--- src/rtl/vx_commit_tx_pkg.sv ---
// Widths and commit packet layout shared by the commit transmit slice.
package vx_commit_tx_pkg;

  localparam int NUM_THREADS = 8;
  localparam int XLEN        = 32;
  localparam int UUID_WIDTH  = 8;
  localparam int NW_WIDTH    = 2;
  localparam int CU_WIS_W    = 2;
  localparam int PC_BITS     = 16;
  localparam int NR_BITS     = 5;

  typedef struct packed {
    logic [UUID_WIDTH-1:0]       uuid;
    logic [NW_WIDTH-1:0]         wid;
    logic [CU_WIS_W-1:0]         cu_id;
    logic [PC_BITS-1:0]          pc;
    logic                        wb;
    logic [NR_BITS-1:0]          rd;
    logic [NUM_THREADS-1:0]      tmask;
    logic [NUM_THREADS*XLEN-1:0] data;
    logic                        sop;
    logic                        eop;
  } commit_t;

  localparam int DATAW = $bits(commit_t);

  function automatic int clog2_min1(input int n);
    return (n > 1) ? $clog2(n) : 1;
  endfunction

endpackage

--- src/rtl/vx_commit_tx_if.sv ---
// Full-width commit packet handshake between the commit slice and its consumer.
interface vx_commit_tx_if;
  import vx_commit_tx_pkg::*;

  logic    valid;
  logic    ready;
  commit_t data;

  modport master (output valid, output data, input ready);
  modport slave  (input valid, input data, output ready);

endinterface

--- src/rtl/vx_commit_tx_fifo.sv ---
// Small circular output queue; storage is deliberately left out of reset.
module vx_commit_tx_fifo #(
  parameter int DATAW = 8,
  parameter int DEPTH = 2,
  localparam int PTR_W = (DEPTH > 1) ? $clog2(DEPTH) : 1,
  localparam int CNT_W = $clog2(DEPTH + 1)
) (
  input  logic             clk,
  input  logic             reset,
  input  logic             push,
  input  logic             pop,
  input  logic [DATAW-1:0] data_in,
  output logic [DATAW-1:0] data_out,
  output logic             empty,
  output logic [CNT_W-1:0] count
);

  logic [DATAW-1:0] mem [DEPTH];
  logic [PTR_W-1:0] rd_ptr;
  logic [PTR_W-1:0] wr_ptr;

  function automatic logic [PTR_W-1:0] ptr_inc(input logic [PTR_W-1:0] p);
    return (p == PTR_W'(DEPTH - 1)) ? '0 : p + PTR_W'(1);
  endfunction

  always_ff @(posedge clk) begin
    if (reset) begin
      rd_ptr <= '0;
      wr_ptr <= '0;
      count  <= '0;
    end else begin
      if (push) wr_ptr <= ptr_inc(wr_ptr);
      if (pop)  rd_ptr <= ptr_inc(rd_ptr);
      if (push && !pop)      count <= count + CNT_W'(1);
      else if (pop && !push) count <= count - CNT_W'(1);
    end
  end

  always_ff @(posedge clk) begin
    if (push) mem[wr_ptr] <= data_in;
  end

  assign data_out = mem[rd_ptr];
  assign empty    = (count == '0);

endmodule

--- src/rtl/vx_commit_tx.sv ---
// Gathers NUM_LANES-wide result slices into a full-width commit packet and
// queues finished packets for the commit interface.
module vx_commit_tx
  import vx_commit_tx_pkg::*;
#(
  parameter int CORE_ID   = 0,
  parameter int NUM_LANES = 4,
  parameter int OUT_DEPTH = 2,
  localparam int PID_COUNT = NUM_THREADS / NUM_LANES,
  localparam int PID_WIDTH = clog2_min1(PID_COUNT)
) (
  input  logic                      clk,
  input  logic                      reset,
  input  logic                      in_valid,
  output logic                      in_ready,
  input  logic [UUID_WIDTH-1:0]     in_uuid,
  input  logic [NW_WIDTH-1:0]       in_wid,
  input  logic [CU_WIS_W-1:0]       in_cu_id,
  input  logic [PC_BITS-1:0]        in_PC,
  input  logic                      in_wb,
  input  logic [NR_BITS-1:0]        in_rd,
  input  logic [NUM_LANES-1:0]      in_tmask,
  input  logic [NUM_LANES*XLEN-1:0] in_data,
  input  logic [PID_WIDTH-1:0]      in_pid,
  input  logic                      in_sop,
  input  logic                      in_eop,
  vx_commit_tx_if.master            commit_if,
  output logic                      pid_err
);

  localparam int CNT_W = $clog2(OUT_DEPTH + 1);

  if (NUM_THREADS % NUM_LANES != 0) begin : g_bad_lanes
    $error("vx_commit_tx: NUM_LANES must divide NUM_THREADS");
  end
  if (OUT_DEPTH < 2) begin : g_bad_depth
    $error("vx_commit_tx: OUT_DEPTH must be at least 2");
  end
  if (CORE_ID < 0) begin : g_bad_core
    $error("vx_commit_tx: CORE_ID must be non-negative");
  end

  logic                 fire;
  logic                 pid_last;
  logic                 push;
  logic                 pop;
  logic [PID_WIDTH-1:0] exp_pid;
  int                   lane_base;
  commit_t              gather_q;
  commit_t              gather_d;
  logic [DATAW-1:0]     fifo_dout;
  logic                 fifo_empty;
  logic [CNT_W-1:0]     fifo_count;

  assign fire      = in_valid && in_ready;
  assign pid_last  = (PID_COUNT == 1) || (in_pid == PID_WIDTH'(PID_COUNT - 1));
  assign push      = fire && pid_last;
  assign pop       = commit_if.valid && commit_if.ready;
  assign lane_base = int'(in_pid) * NUM_LANES;

  // The pushed packet merges the current slice, so the last beat lands in the same cycle.
  always_comb begin
    gather_d = gather_q;
    gather_d.tmask[lane_base +: NUM_LANES]           = in_tmask;
    gather_d.data[lane_base*XLEN +: NUM_LANES*XLEN]  = in_data;
    if (in_pid == '0) begin
      gather_d.uuid  = in_uuid;
      gather_d.wid   = in_wid;
      gather_d.cu_id = in_cu_id;
      gather_d.pc    = in_PC;
      gather_d.wb    = in_wb;
      gather_d.rd    = in_rd;
      gather_d.sop   = in_sop;
      gather_d.eop   = in_eop;
    end
  end

  always_ff @(posedge clk) begin
    if (fire) gather_q <= gather_d;
  end

  // Counter follows the accepted pid, which also resynchronises after a misordered slice.
  always_ff @(posedge clk) begin
    if (reset) begin
      exp_pid  <= '0;
      pid_err  <= 1'b0;
      in_ready <= 1'b1;
    end else begin
      pid_err  <= fire && (in_pid != exp_pid);
      if (fire) exp_pid <= pid_last ? '0 : in_pid + PID_WIDTH'(1);
      in_ready <= (fifo_count < CNT_W'(OUT_DEPTH - 1))
               || ((fifo_count < CNT_W'(OUT_DEPTH)) && !push);
    end
  end

  vx_commit_tx_fifo #(
    .DATAW (DATAW),
    .DEPTH (OUT_DEPTH)
  ) u_out_fifo (
    .clk      (clk),
    .reset    (reset),
    .push     (push),
    .pop      (pop),
    .data_in  (gather_d),
    .data_out (fifo_dout),
    .empty    (fifo_empty),
    .count    (fifo_count)
  );

  assign commit_if.valid = !fifo_empty;
  assign commit_if.data  = commit_t'(fifo_dout);

endmodule

--- src/flat_wrapper.sv ---
// flat-port wrapper written by rule: the top's interface ports become plain ports
module vx_commit_tx_flat import vx_commit_tx_pkg::*;
#(
  parameter int CORE_ID   = 0,
  parameter int NUM_LANES = 4,
  parameter int OUT_DEPTH = 2,
  localparam int PID_COUNT = NUM_THREADS / NUM_LANES,
  localparam int PID_WIDTH = clog2_min1(PID_COUNT)
)
  (clk, reset, in_valid, in_ready, in_uuid, in_wid, in_cu_id, in_PC, in_wb, in_rd, in_tmask, in_data, in_pid, in_sop, in_eop, pid_err, commit_if_valid, commit_if_data, commit_if_ready);
  vx_commit_tx_if commit_if_i ();
  input  logic clk;
  input  logic reset;
  input  logic in_valid;
  output logic in_ready;
  input  logic [UUID_WIDTH-1:0] in_uuid;
  input  logic [NW_WIDTH-1:0] in_wid;
  input  logic [CU_WIS_W-1:0] in_cu_id;
  input  logic [PC_BITS-1:0] in_PC;
  input  logic in_wb;
  input  logic [NR_BITS-1:0] in_rd;
  input  logic [NUM_LANES-1:0] in_tmask;
  input  logic [NUM_LANES*XLEN-1:0] in_data;
  input  logic [PID_WIDTH-1:0] in_pid;
  input  logic in_sop;
  input  logic in_eop;
  output logic pid_err;
  output wire logic [$bits(commit_if_i.valid)-1:0] commit_if_valid;
  output wire logic [$bits(commit_if_i.data)-1:0] commit_if_data;
  input wire logic [$bits(commit_if_i.ready)-1:0] commit_if_ready;
  assign commit_if_valid = commit_if_i.valid;
  assign commit_if_data = commit_if_i.data;
  assign commit_if_i.ready = commit_if_ready;
  vx_commit_tx #(.CORE_ID(CORE_ID), .NUM_LANES(NUM_LANES), .OUT_DEPTH(OUT_DEPTH)) u_core (.clk(clk), .reset(reset), .in_valid(in_valid), .in_ready(in_ready), .in_uuid(in_uuid), .in_wid(in_wid), .in_cu_id(in_cu_id), .in_PC(in_PC), .in_wb(in_wb), .in_rd(in_rd), .in_tmask(in_tmask), .in_data(in_data), .in_pid(in_pid), .in_sop(in_sop), .in_eop(in_eop), .commit_if(commit_if_i), .pid_err(pid_err));
endmodule
--- config.mk ---
export PLATFORM = ihp-sg13g2
export DESIGN_NAME = vx_commit_tx_flat
export DESIGN_NICKNAME = d
export VERILOG_FILES = /design/src/rtl/vx_commit_tx_pkg.sv /design/src/rtl/vx_commit_tx_if.sv /design/src/rtl/vx_commit_tx_fifo.sv /design/src/rtl/vx_commit_tx.sv /design/src/flat_wrapper.sv
export SDC_FILE = /design/constraint.sdc
export NUM_CORES = 1
export LEC_CHECK = 0
export ABC_CLOCK_PERIOD_IN_PS = 2500
export BUFFER_PORTS_ARGS = -buffer_cell sg13g2_buf_2
export CORE_ASPECT_RATIO = 1.1
export CORE_MARGIN = 20
export CORE_UTILIZATION = 40
export DETAILED_ROUTE_END_ITERATION = 8
export GPL_ROUTABILITY_DRIVEN = 0
export PLACE_DENSITY = 0.71
export SLEW_MARGIN = 20
export SYNTH_ARGS = -nofsm -noshare
export SYNTH_HDL_FRONTEND = slang
export SYNTH_HIERARCHICAL = 1
export SYNTH_SLANG_ARGS = --single-unit
--- constraint.sdc ---
create_clock -name clk -period 2.5 [get_ports clk]
set_input_delay 0.25 -clock clk [delete_from_list [all_inputs] [get_ports clk]]
set_output_delay 0.25 -clock clk [all_outputs]
set_load 0.03 [all_outputs]
==> impl_metrics.tcl, run 1 <==
set metrics [dict create \
    fin_cells 4441 \
    cp_max_fo 7 \
    maxSlewHeadroom 0.863 \
    path_clk_slew_ns 0.03 \
    cts_setup_buffers 0 \
    rsz0062_at_grt "no" \
    fin_tns_setup_ns 0 \
    use_metal4 0 \
    critPathLaunchType "flip-flop" \
    cp_slowest_cell "buf_1" \
    final_net_count 4601 \
    track_usage 0.0801 \
    metal3_usage 0.129 \
    required_ns 2.25 \
    setup_viol_count_final 0 \
    row_count 119 \
    cp_data_arrival_time_ns 1.74 \
    holdPathStages 2 \
    cts_root_buffer "buf_16" \
    cts_tree "done" \
    ys_warn_count 5 \
    yosys_register_bits 908 \
    ant_nets 0 \
    slew_viol_final 0 \
    coreArea_sq_um 186000 \
    crit_family "buffers and inverters" \
    slowest_delay_ns 0.24 \
    synthCells 2614 \
    h-tree-depth 5 \
    r2r-end "u_core/u_out_fifo/mem[0][118]" \
    grt.busiest_layer "Metal2" \
    use_metal2 0.198 \
    io_pins 476 \
    hp-start "in_data[61]" \
    die_height_um 495 \
    placed_cells 4095 \
    drv_fanout 1 \
    drc 0 \
    antenna_found_initial 0 \
    dieWidth_um 454 \
    criticalPathCategory "flip-flop to primary output" \
    syn_area_sq_um 75300 \
    drt_first_iter_violations 782 \
    taps 0 \
    violations "fanout limit" \
    crit_chain "buf_4 > buf_1 > buf_1 > buf_1 > mux2_1 > buf_2" \
    ctsResizeCount 0 \
    port_buffers 475 \
    hold_end "u_core/gather_q[63]" \
    cts.sinks 908 \
    hp-class "input pin to flip-flop" \
    routed_wl_um 141000 \
    fp.dieArea_sq_um 225000 \
    post-route-period-util 0.794 \
    fillers 9563 \
    period_needed_ns 1.99 \
    vias 23753 \
    grt_pass1_wl_um 208000 \
    p_per_area_nw_per_um2 621 \
    synth_cell_type_count 23 \
    clockBufferDepth 4 \
    clk_latency_ns 0.41 \
    first_pass_iters 4 \
    cp_num_buf_inv 5 \
    finalHoldViolCount 0 \
    timing.final.ws_setup_ns 0.514 \
    reg2regPathDepth 8 \
    status "finished with violations" \
    fmax_mhz 504 \
    grt_pass1_vias 26941 \
    reg2reg_from "u_core/in_ready" \
    wl_per_cell_um 31.8 \
    syn_to_final_growth_pct 27.4 \
    rrSetupSlack_ns 0.65 \
    worst_pin_slew_ns 0.343 \
    ys_seq_area_frac 0.591 \
    dp_hpwl_um 108000 \
    crit_path_end_kind "primary output" \
    overflow 0 \
    holdWs_ns 0.0937 \
    p_leak_nw 6450 \
    peakVddDrop_v 0.0125 \
    dp_slack_ns 0.507 \
    maxCapViolations 0 \
    avgSynthCellArea_sq_um 28.8 \
    vias_per_cell 5.35 \
    initial_core_util 0.405 \
    fin_skew_ns 0.00974 \
    diodes 0 \
    path_common_cell "buf_1" \
    numCtsBuffers 163 \
    postLayoutCoreUtil 0.516 \
    drive_gt1_frac 0.157 \
    grt_max_degree 17 \
]
what timing repair did:
item / in CTS / in global routing
endpoints found under the setup margin: 0 / 0
endpoints found under the hold margin: 282 / 3
hold buffers: 165 / 3
layer usage:
layer	up-vias	routed length, um
Metal5	-	3
Metal4	2	1250
Metal3	120	62200
Metal2	10677	77600
Metal1	12954	-
cell type report:
| cell class | instances | area, sq um | area share |
|---|---|---|---|
| clock buffers | 177 | 8030 | 0.0838 |
| multi-input cells | 1526 | 27500 | 0.287 |
| tie cells | 908 | 6590 | 0.0687 |
| repair buffers | 917 | 9220 | 0.0962 |
| inverters | 4 | 29.0 | 0.000303 |
| flip-flops and latches | 908 | 44500 | 0.464 |
| clock inverters | 1 | 10.9 | 0.000114 |
report_power, final:
group	switching (mW)	internal, mW
sequential	1.96	27.6
clock	4.67	10.3
combinational	7.49	7.45
through the flow:
step	power, mW	cell area [sq um]
finish	59.5	95900
global route	61.9	95900
CTS	60.0	95800
detailed placement	44.7	85100
global placement	44.5	85100
floorplan	39.7	81800
how the worst max path moves through the flow:
| stage | startpoint | to | slack [ns] | cells after the start |
|---|---|---|---|---|
| 2_1_floorplan | u_core/in_ready | u_core/u_out_fifo/mem[0][123] | 1.04 | 12 |
| 3_3_place_gp | in_valid | u_core/u_out_fifo/mem[1][84] | 0.51 | 8 |
| 3_5_place_dp | in_pid | u_core/u_out_fifo/mem[1][50] | 0.51 | 8 |
| 4_1_cts | flip-flop | commit_if_data[217] | 0.35 | 6 |
| 5_1_grt | flip-flop | commit_if_data[217] | 0.25 | 6 |
| 6_report | flip-flop | commit_if_data[218] | 0.51 | 6 |
logic make-up after synthesis:
logic type | count (synthesis) | share of synthesized area
multiplexers | 1501 | 0.362
flip-flops | 908 | 0.591
buffers and inverters | 178 | 0.0435
AND/OR/NAND/NOR | 17 | 0.00207
XOR/XNOR | 5 | 0.000964
AO/OA/AOI/OAI | 3 | 0.000409
other | 2 | 0.000193
worst register-to-register path: stages (launching register included):
cell and delay, ns:
dfrbpq_1 0.27, nand3_1 0.22, inv_4 0.15, inv_2 0.09
nor2_2 0.10, buf_8 0.13, buf_1 0.24, buf_1 0.31
mux2_1 0.23
sequential cells by signal (all words and copies together) (netlist names), named ones only:
signal,flops
u_core/exp_pid,1
u_core/u_out_fifo/count,2
u_core/u_out_fifo/rd_ptr,1
u_core/u_out_fifo/wr_ptr,1
u_core/in_ready,1
u_core/u_out_fifo/mem,600
u_core/gather_q,300
u_core/pid_err,1
synthesized netlist by cell type:
cell | count | area, sq um
buf_2 | 63 | 572
a21oi_1 | 1 | 9.07
mux2_1 | 1501 | 27200
nand3b_1 | 1 | 12.7
buf_8 | 59 | 1390
nor3_1 | 1 | 9.07
nor2_2 | 1 | 10.9
nand2_2 | 1 | 10.9
inv_1 | 2 | 10.9
inv_4 | 1 | 10.9
xnor2_1 | 4 | 58.1
dfrbpq_1 | 908 | 44500
nor2_1 | 6 | 43.5
buf_16 | 18 | 816
nor2b_1 | 5 | 45.4
nand3_1 | 1 | 9.07
tiehi | 2 | 14.5
xor2_1 | 1 | 14.5
and4_1 | 1 | 14.5
buf_1 | 4 | 29.0
a22oi_1 | 2 | 21.7
buf_4 | 30 | 435
inv_2 | 1 | 7.26
layout by cell type (no fill, tap or decap), drive strengths merged, types with 2 or more instances in the layout:
cell / instances
a22oi: 2
buf: 926
dfrbpq: 908
dlygate4sd3: 168
inv: 5
mux2: 1501
nor2: 7
nor2b: 5
tiehi: 908
xnor2: 4
Note: power is estimated with default switching activity, not from simulation.
==> run 2: changes to the inputs <==
--- a/config.mk
+++ b/config.mk
@@ -5,14 +5,14 @@
 export SDC_FILE = /design/constraint.sdc
 export NUM_CORES = 1
 export LEC_CHECK = 0
-export ABC_CLOCK_PERIOD_IN_PS = 2500
+export ABC_CLOCK_PERIOD_IN_PS = 1700
 export BUFFER_PORTS_ARGS = -buffer_cell sg13g2_buf_2
 export CORE_ASPECT_RATIO = 1.1
 export CORE_MARGIN = 20
 export CORE_UTILIZATION = 40
 export DETAILED_ROUTE_END_ITERATION = 8
 export GPL_ROUTABILITY_DRIVEN = 0
-export PLACE_DENSITY = 0.71
+export PLACE_DENSITY = 0.73
 export SLEW_MARGIN = 20
 export SYNTH_ARGS = -nofsm -noshare
 export SYNTH_HDL_FRONTEND = slang
==> constraint.sdc (replaced) <==
create_clock -name clk -period 1.7 [get_ports clk]
set_input_delay 0.17 -clock clk [delete_from_list [all_inputs] [get_ports clk]]
set_output_delay 0.17 -clock clk [all_outputs]
set_load 0.03 [all_outputs]
==> run 2 against run 1 <==
- the run still ends with fanout limit unresolved
- die area stayed put
- flip-flop and latch count stayed put
- utilization rose by 0.56 points
- sequential power grew 47%
- combinational power rose by 52%
- routed wire length is 1.4% higher
- critical path depth rose by 3
- clock skew rose by 0.0038 ns
- first-iteration DRC count is 9.8% higher
- critical path type is now flip-flop to flip-flop
- critical endpoint is now u_core/u_out_fifo/mem[0][21]
- largest cell class unchanged
==> impl_metrics.tcl, run 2 (synthesis gave the netlist of run 1 again) <==
set metrics [dict create \
    status "finished with violations" \
    violations "fanout limit" \
    cts_root_buffer "buf_16" \
    vias 23927 \
    vias_per_cell 5.35 \
    stdcell_area_sq_um 96900 \
    overflow 0 \
    initial_core_util 0.405 \
    final_net_count 4632 \
    critPathLaunchType "flip-flop" \
    maxCapViolations 0 \
    wl_per_cell_um 32.0 \
    antenna_found_initial 0 \
    regMostFlops "u_core/u_out_fifo/mem" \
    first_pass_iters 4 \
    path_clk_slew_ns 0.03 \
    slowest_delay_ns 0.22 \
    crit_path_end_kind "flip-flop" \
    largest_reg_flops 600 \
    grt_pass1_wl_um 210000 \
    hp-class "input pin to flip-flop" \
    coreArea_sq_um 186000 \
    ant_nets 0 \
    taps 0 \
    grt_max_degree 17 \
    syn_to_final_growth_pct 28.8 \
    p_leak_nw 6420 \
    worst_pin_slew_ns 0.311 \
    dpl-instance-area_sq_um 85600 \
    cts.sinks 908 \
    top_regs "u_core/u_out_fifo/mem: 600 flops, u_core/gather_q: 300 flops, u_core/u_out_fifo/count: 2 flops" \
    drive_gt1_frac 0.179 \
    post-route-period-util 0.911 \
    rsz0062_at_grt "yes" \
    fin_skew_ns 0.0135 \
    drc 0 \
    dp_hpwl_um 109000 \
    fillers 9427 \
    diodes 0 \
    p_per_area_nw_per_um2 911 \
    maxSlewHeadroom 0.876 \
    finalHoldViolCount 0 \
    cp_data_arrival_time_ns 1.84 \
    final_cell_mix "1491 x mux2_1, 908 x tiehi, 907 x dfrbpq_1" \
    slew_viol_final 0 \
    row_count 119 \
    numCtsBuffers 163 \
    path_common_cell "buf_2" \
    fmax_mhz 646 \
    port_buffers 475 \
    grt_pass1_vias 27272 \
    crit_family "buffers and inverters" \
    cp_slowest_cell "dfrbpq_1" \
    period_needed_ns 1.55 \
    required_ns 1.99 \
    die_height_um 495 \
    criticalPathCategory "flip-flop to flip-flop" \
    drt_first_iter_violations 859 \
    setup_viol_count_final 0 \
    cp_num_buf_inv 6 \
    p_total_mw 88.3 \
    dieWidth_um 454 \
    h-tree-depth 5 \
    routed_wl_um 143000 \
    cts_tree "done" \
    layout_commonest_cell "mux2_1" \
    fp.dieArea_sq_um 225000 \
    crit_chain "nand3_1 > inv_4 > inv_2 > nor2_2 > buf_8 > buf_2 > buf_2 > buf_2 > mux2_1" \
    clockBufferDepth 4 \
    cts_setup_buffers 0 \
    io_pins 476 \
    peakVddDrop_v 0.0175 \
    cp_max_fo 8 \
    drv_fanout 1 \
    track_usage 0.0806 \
    clk_latency_ns 0.41 \
]
run 2: cell count changes in the layout (fill, tap and decap cells not counted), moves of 3 or more:
cell / delta
mux2_2: +10
dlygate4sd3_1: +3
buf_1: -62
buf_4: +31
buf_16: +3
mux2_1: -10
buf_2: +33
buf_8: +23
run 2: final timing paths:
kind / startpoint / to / slack [ns] / depth (start not counted)
worst max-delay path: u_core/in_ready / u_core/u_out_fifo/mem[0][21] / 0.15 / 9
worst min-delay path: commit_if_ready / u_core/u_out_fifo/rd_ptr / 0.16 / 4
worst max register to register: u_core/in_ready / u_core/u_out_fifo/mem[0][21] / 0.15 / 9
worst min register to register: u_core/exp_pid / u_core/exp_pid / 0.30 / 2
run 2: worst reg2reg max path, stage by stage, from the launching register on:
cell and delay, ns:
dfrbpq_1 0.22, nand3_1 0.18, inv_4 0.10, inv_2 0.06
nor2_2 0.11, buf_8 0.15, buf_2 0.14, buf_2 0.12
buf_2 0.16, mux2_1 0.19
run 2: timing repair:
| item | in CTS | in global routing |
|---|---|---|
| resized for setup | 36 | 66 |
| endpoints found under the hold margin | 642 | 0 |
| hold buffers | 171 | 0 |
| setup endpoints to repair | 199 | 192 |
run 2: routing by layer:
layer	GRT usage	wire (um)	part of all wire	vias up
Metal1	-	-	-	13003
Metal2	0.196	78900	0.55	10827
Metal3	0.131	63100	0.44	97
Metal4	0.000774	1000	0.0070	0
Metal5	0	0	0	-
run 2: final cells by class:
class / count / area [sq um] / share of cell area
sequential: 908 / 44500 / 0.459
multi-input combinational: 1526 / 27500 / 0.284
timing repair buffer: 948 / 10200 / 0.106
clock buffer: 177 / 8030 / 0.0829
tie: 908 / 6590 / 0.0680
inverter: 4 / 29.0 / 0.000300
clock inverter: 1 / 10.9 / 0.000112
run 2: metrics by stage:
stage / instances / setup WS [ns] / utilization / TNS (ns) / hold slack, ns
floorplan: 3520 / 0.239 / - / 0 / 0.229
global placement: 4121 / 0.0342 / 0.460 / 0 / 0.299
detailed placement: 4123 / -0.0670 / 0.460 / -0.805 / 0.303
CTS: 4472 / 0.000466 / 0.519 / 0 / 0.0852
global route: 4472 / -0.0359 / 0.521 / -0.282 / 0.0885
finish: 4472 / 0.152 / 0.521 / 0 / 0.162
run 2: report_power, final:
part	internal, mW	switching [mW]
logic	11.5	11.1
clock network	15.1	6.94
registers	40.6	2.94
total	67.3	21.0
==> run 3: changes to the inputs <==
==> constraint.sdc (replaced) <==
create_clock -name clk -period 1.7 [get_ports clk]
set_input_delay 0.085 -clock clk [delete_from_list [all_inputs] [get_ports clk]]
set_output_delay 0.085 -clock clk [all_outputs]
set_load 0.03 [all_outputs]
==> run 3 against run 2 <==
- the run still ends with fanout limit unresolved
- sequential share of layout area is 0.10 points higher
- combinational power barely moved
- power shrank 0.23%
- highest routed layer is now Metal5
- non-clock buffer count down 1
- sequential power barely moved
- critical endpoint is now u_core/gather_q[183]
- largest power group unchanged
- clock skew decreased by 0.0019 ns
- count of clock-buffer cells in the layout did not move
==> impl_metrics.tcl, run 3 (synthesis gave the netlist of run 1 again) <==
set metrics [dict create \
    h-tree-depth 5 \
    fin_tns_setup_ns 0 \
    cts.sinks 908 \
    vias 23958 \
    holdWs_ns 0.113 \
    io_pins 476 \
    syn_to_final_growth_pct 28.5 \
    placed_cells 4122 \
    maxSlewHeadroom 0.876 \
    die_height_um 495 \
    taps 0 \
    diodes 0 \
    p_leak_nw 6410 \
    routed_wl_um 142000 \
    status "finished with violations" \
    postLayoutCoreUtil 0.520 \
    top_regs "u_core/u_out_fifo/mem: 600 flops, u_core/gather_q: 300 flops, u_core/u_out_fifo/count: 2 flops" \
    ant_nets 0 \
    drt_first_iter_violations 861 \
    clockBufferDepth 4 \
    post-route-period-util 0.906 \
    metal2Wirelength_um 78700 \
    clk_latency_ns 0.42 \
    wl_metal3_um 62500 \
    hp-class "input pin to flip-flop" \
    cts_tree "done" \
    criticalPathCategory "flip-flop to flip-flop" \
    rsz0062_at_grt "no" \
    dp_hpwl_um 109000 \
    peakVddDrop_v 0.0218 \
    p_per_area_nw_per_um2 911 \
    vias_per_cell 5.36 \
    drv_fanout 1 \
    largest_reg_flops 600 \
    wl_per_cell_um 31.8 \
    dieWidth_um 454 \
    row_count 119 \
    cts_root_buffer "buf_16" \
    antenna_found_initial 0 \
    crit_path_end_kind "flip-flop" \
    final_cell_mix "1500 x mux2_1, 908 x tiehi, 907 x dfrbpq_1" \
    critPathLaunchType "flip-flop" \
    cp_data_arrival_time_ns 1.83 \
    grt_pass1_wl_um 210000 \
    fp.dieArea_sq_um 225000 \
    initial_core_util 0.405 \
    path_clk_slew_ns 0.03 \
    port_buffers 475 \
    wl_metal4_um 793 \
    period_needed_ns 1.54 \
    required_ns 1.99 \
    violations "fanout limit" \
    final_net_count 4631 \
    regMostFlops "u_core/u_out_fifo/mem" \
    finalHoldViolCount 0 \
    coreArea_sq_um 186000 \
    layout_commonest_cell "mux2_1" \
    slew_viol_final 0 \
    drive_gt1_frac 0.176 \
    drc 0 \
    cp_max_fo 8 \
    fin_skew_ns 0.0116 \
    track_usage 0.0806 \
    grt_max_degree 17 \
    setup_viol_count_final 0 \
    first_pass_iters 6 \
    overflow 0 \
    worst_pin_slew_ns 0.310 \
    fin_cells 4471 \
    numCtsBuffers 163 \
    fmax_mhz 649 \
    maxCapViolations 0 \
    grt_pass1_vias 27159 \
    p_total_mw 88.1 \
]
run 3: what timing repair did:
item	CTS	global route
endpoints found under the hold margin	905	0
endpoints found under the setup margin	151	93
setup buffers	0	0
hold buffers	171	0
resized for setup	33	21
run 3: worst paths after layout:
| check | slack, ns | depth (start not counted) | start | end |
|---|---|---|---|---|
| hold reg to reg | 0.30 | 2 | u_core/exp_pid | u_core/exp_pid |
| setup / recovery | 0.16 | 6 | u_core/in_ready | u_core/gather_q[183] |
| setup reg to reg | 0.16 | 6 | u_core/in_ready | u_core/gather_q[183] |
| hold / removal | 0.11 | 6 | in_pid | u_core/u_out_fifo/count[0] |
run 3: report_power, final:
group / switching, mW / internal (mW)
clock: 6.93 / 15.1
sequential: 2.92 / 40.6
combinational: 11.1 / 11.3
run 3: layer usage:
| metal | vias to the layer above | part of all wire | track usage |
|---|---|---|---|
| Metal5 | - | 0.0000070 | 0 |
| Metal1 | 13002 | - | - |
| Metal4 | 2 | 0.0056 | 0 |
| Metal3 | 125 | 0.44 | 0.130 |
| Metal2 | 10829 | 0.55 | 0.199 |
run 3: layout make-up:
| class | instances | area (sq um) |
|---|---|---|
| repair buffers | 947 | 10000 |
| inverters | 4 | 29.0 |
| tie cells | 908 | 6590 |
| clock inverters | 1 | 10.9 |
| multi-input cells | 1526 | 27500 |
| flip-flops and latches | 908 | 44500 |
| clock buffers | 177 | 8030 |
| fillers | 9515 | 89200 |
run 3: worst max-delay path, cell delays in order, from the launching register on:
cell and delay [ns]:
dfrbpq_1 0.22, nand3_1 0.17, inv_4 0.12, buf_4 0.14
buf_1 0.24, buf_1 0.29, mux2_1 0.22
run 3: through the flow:
stage | setup slack [ns] | instance area [sq um]
floorplan | 0.239 | 81800
global route | 0.0129 | 96700
global placement | 0.155 | 85600
detailed placement | 0.121 | 85600
finish | 0.160 | 96700
CTS | 0.00452 | 96500
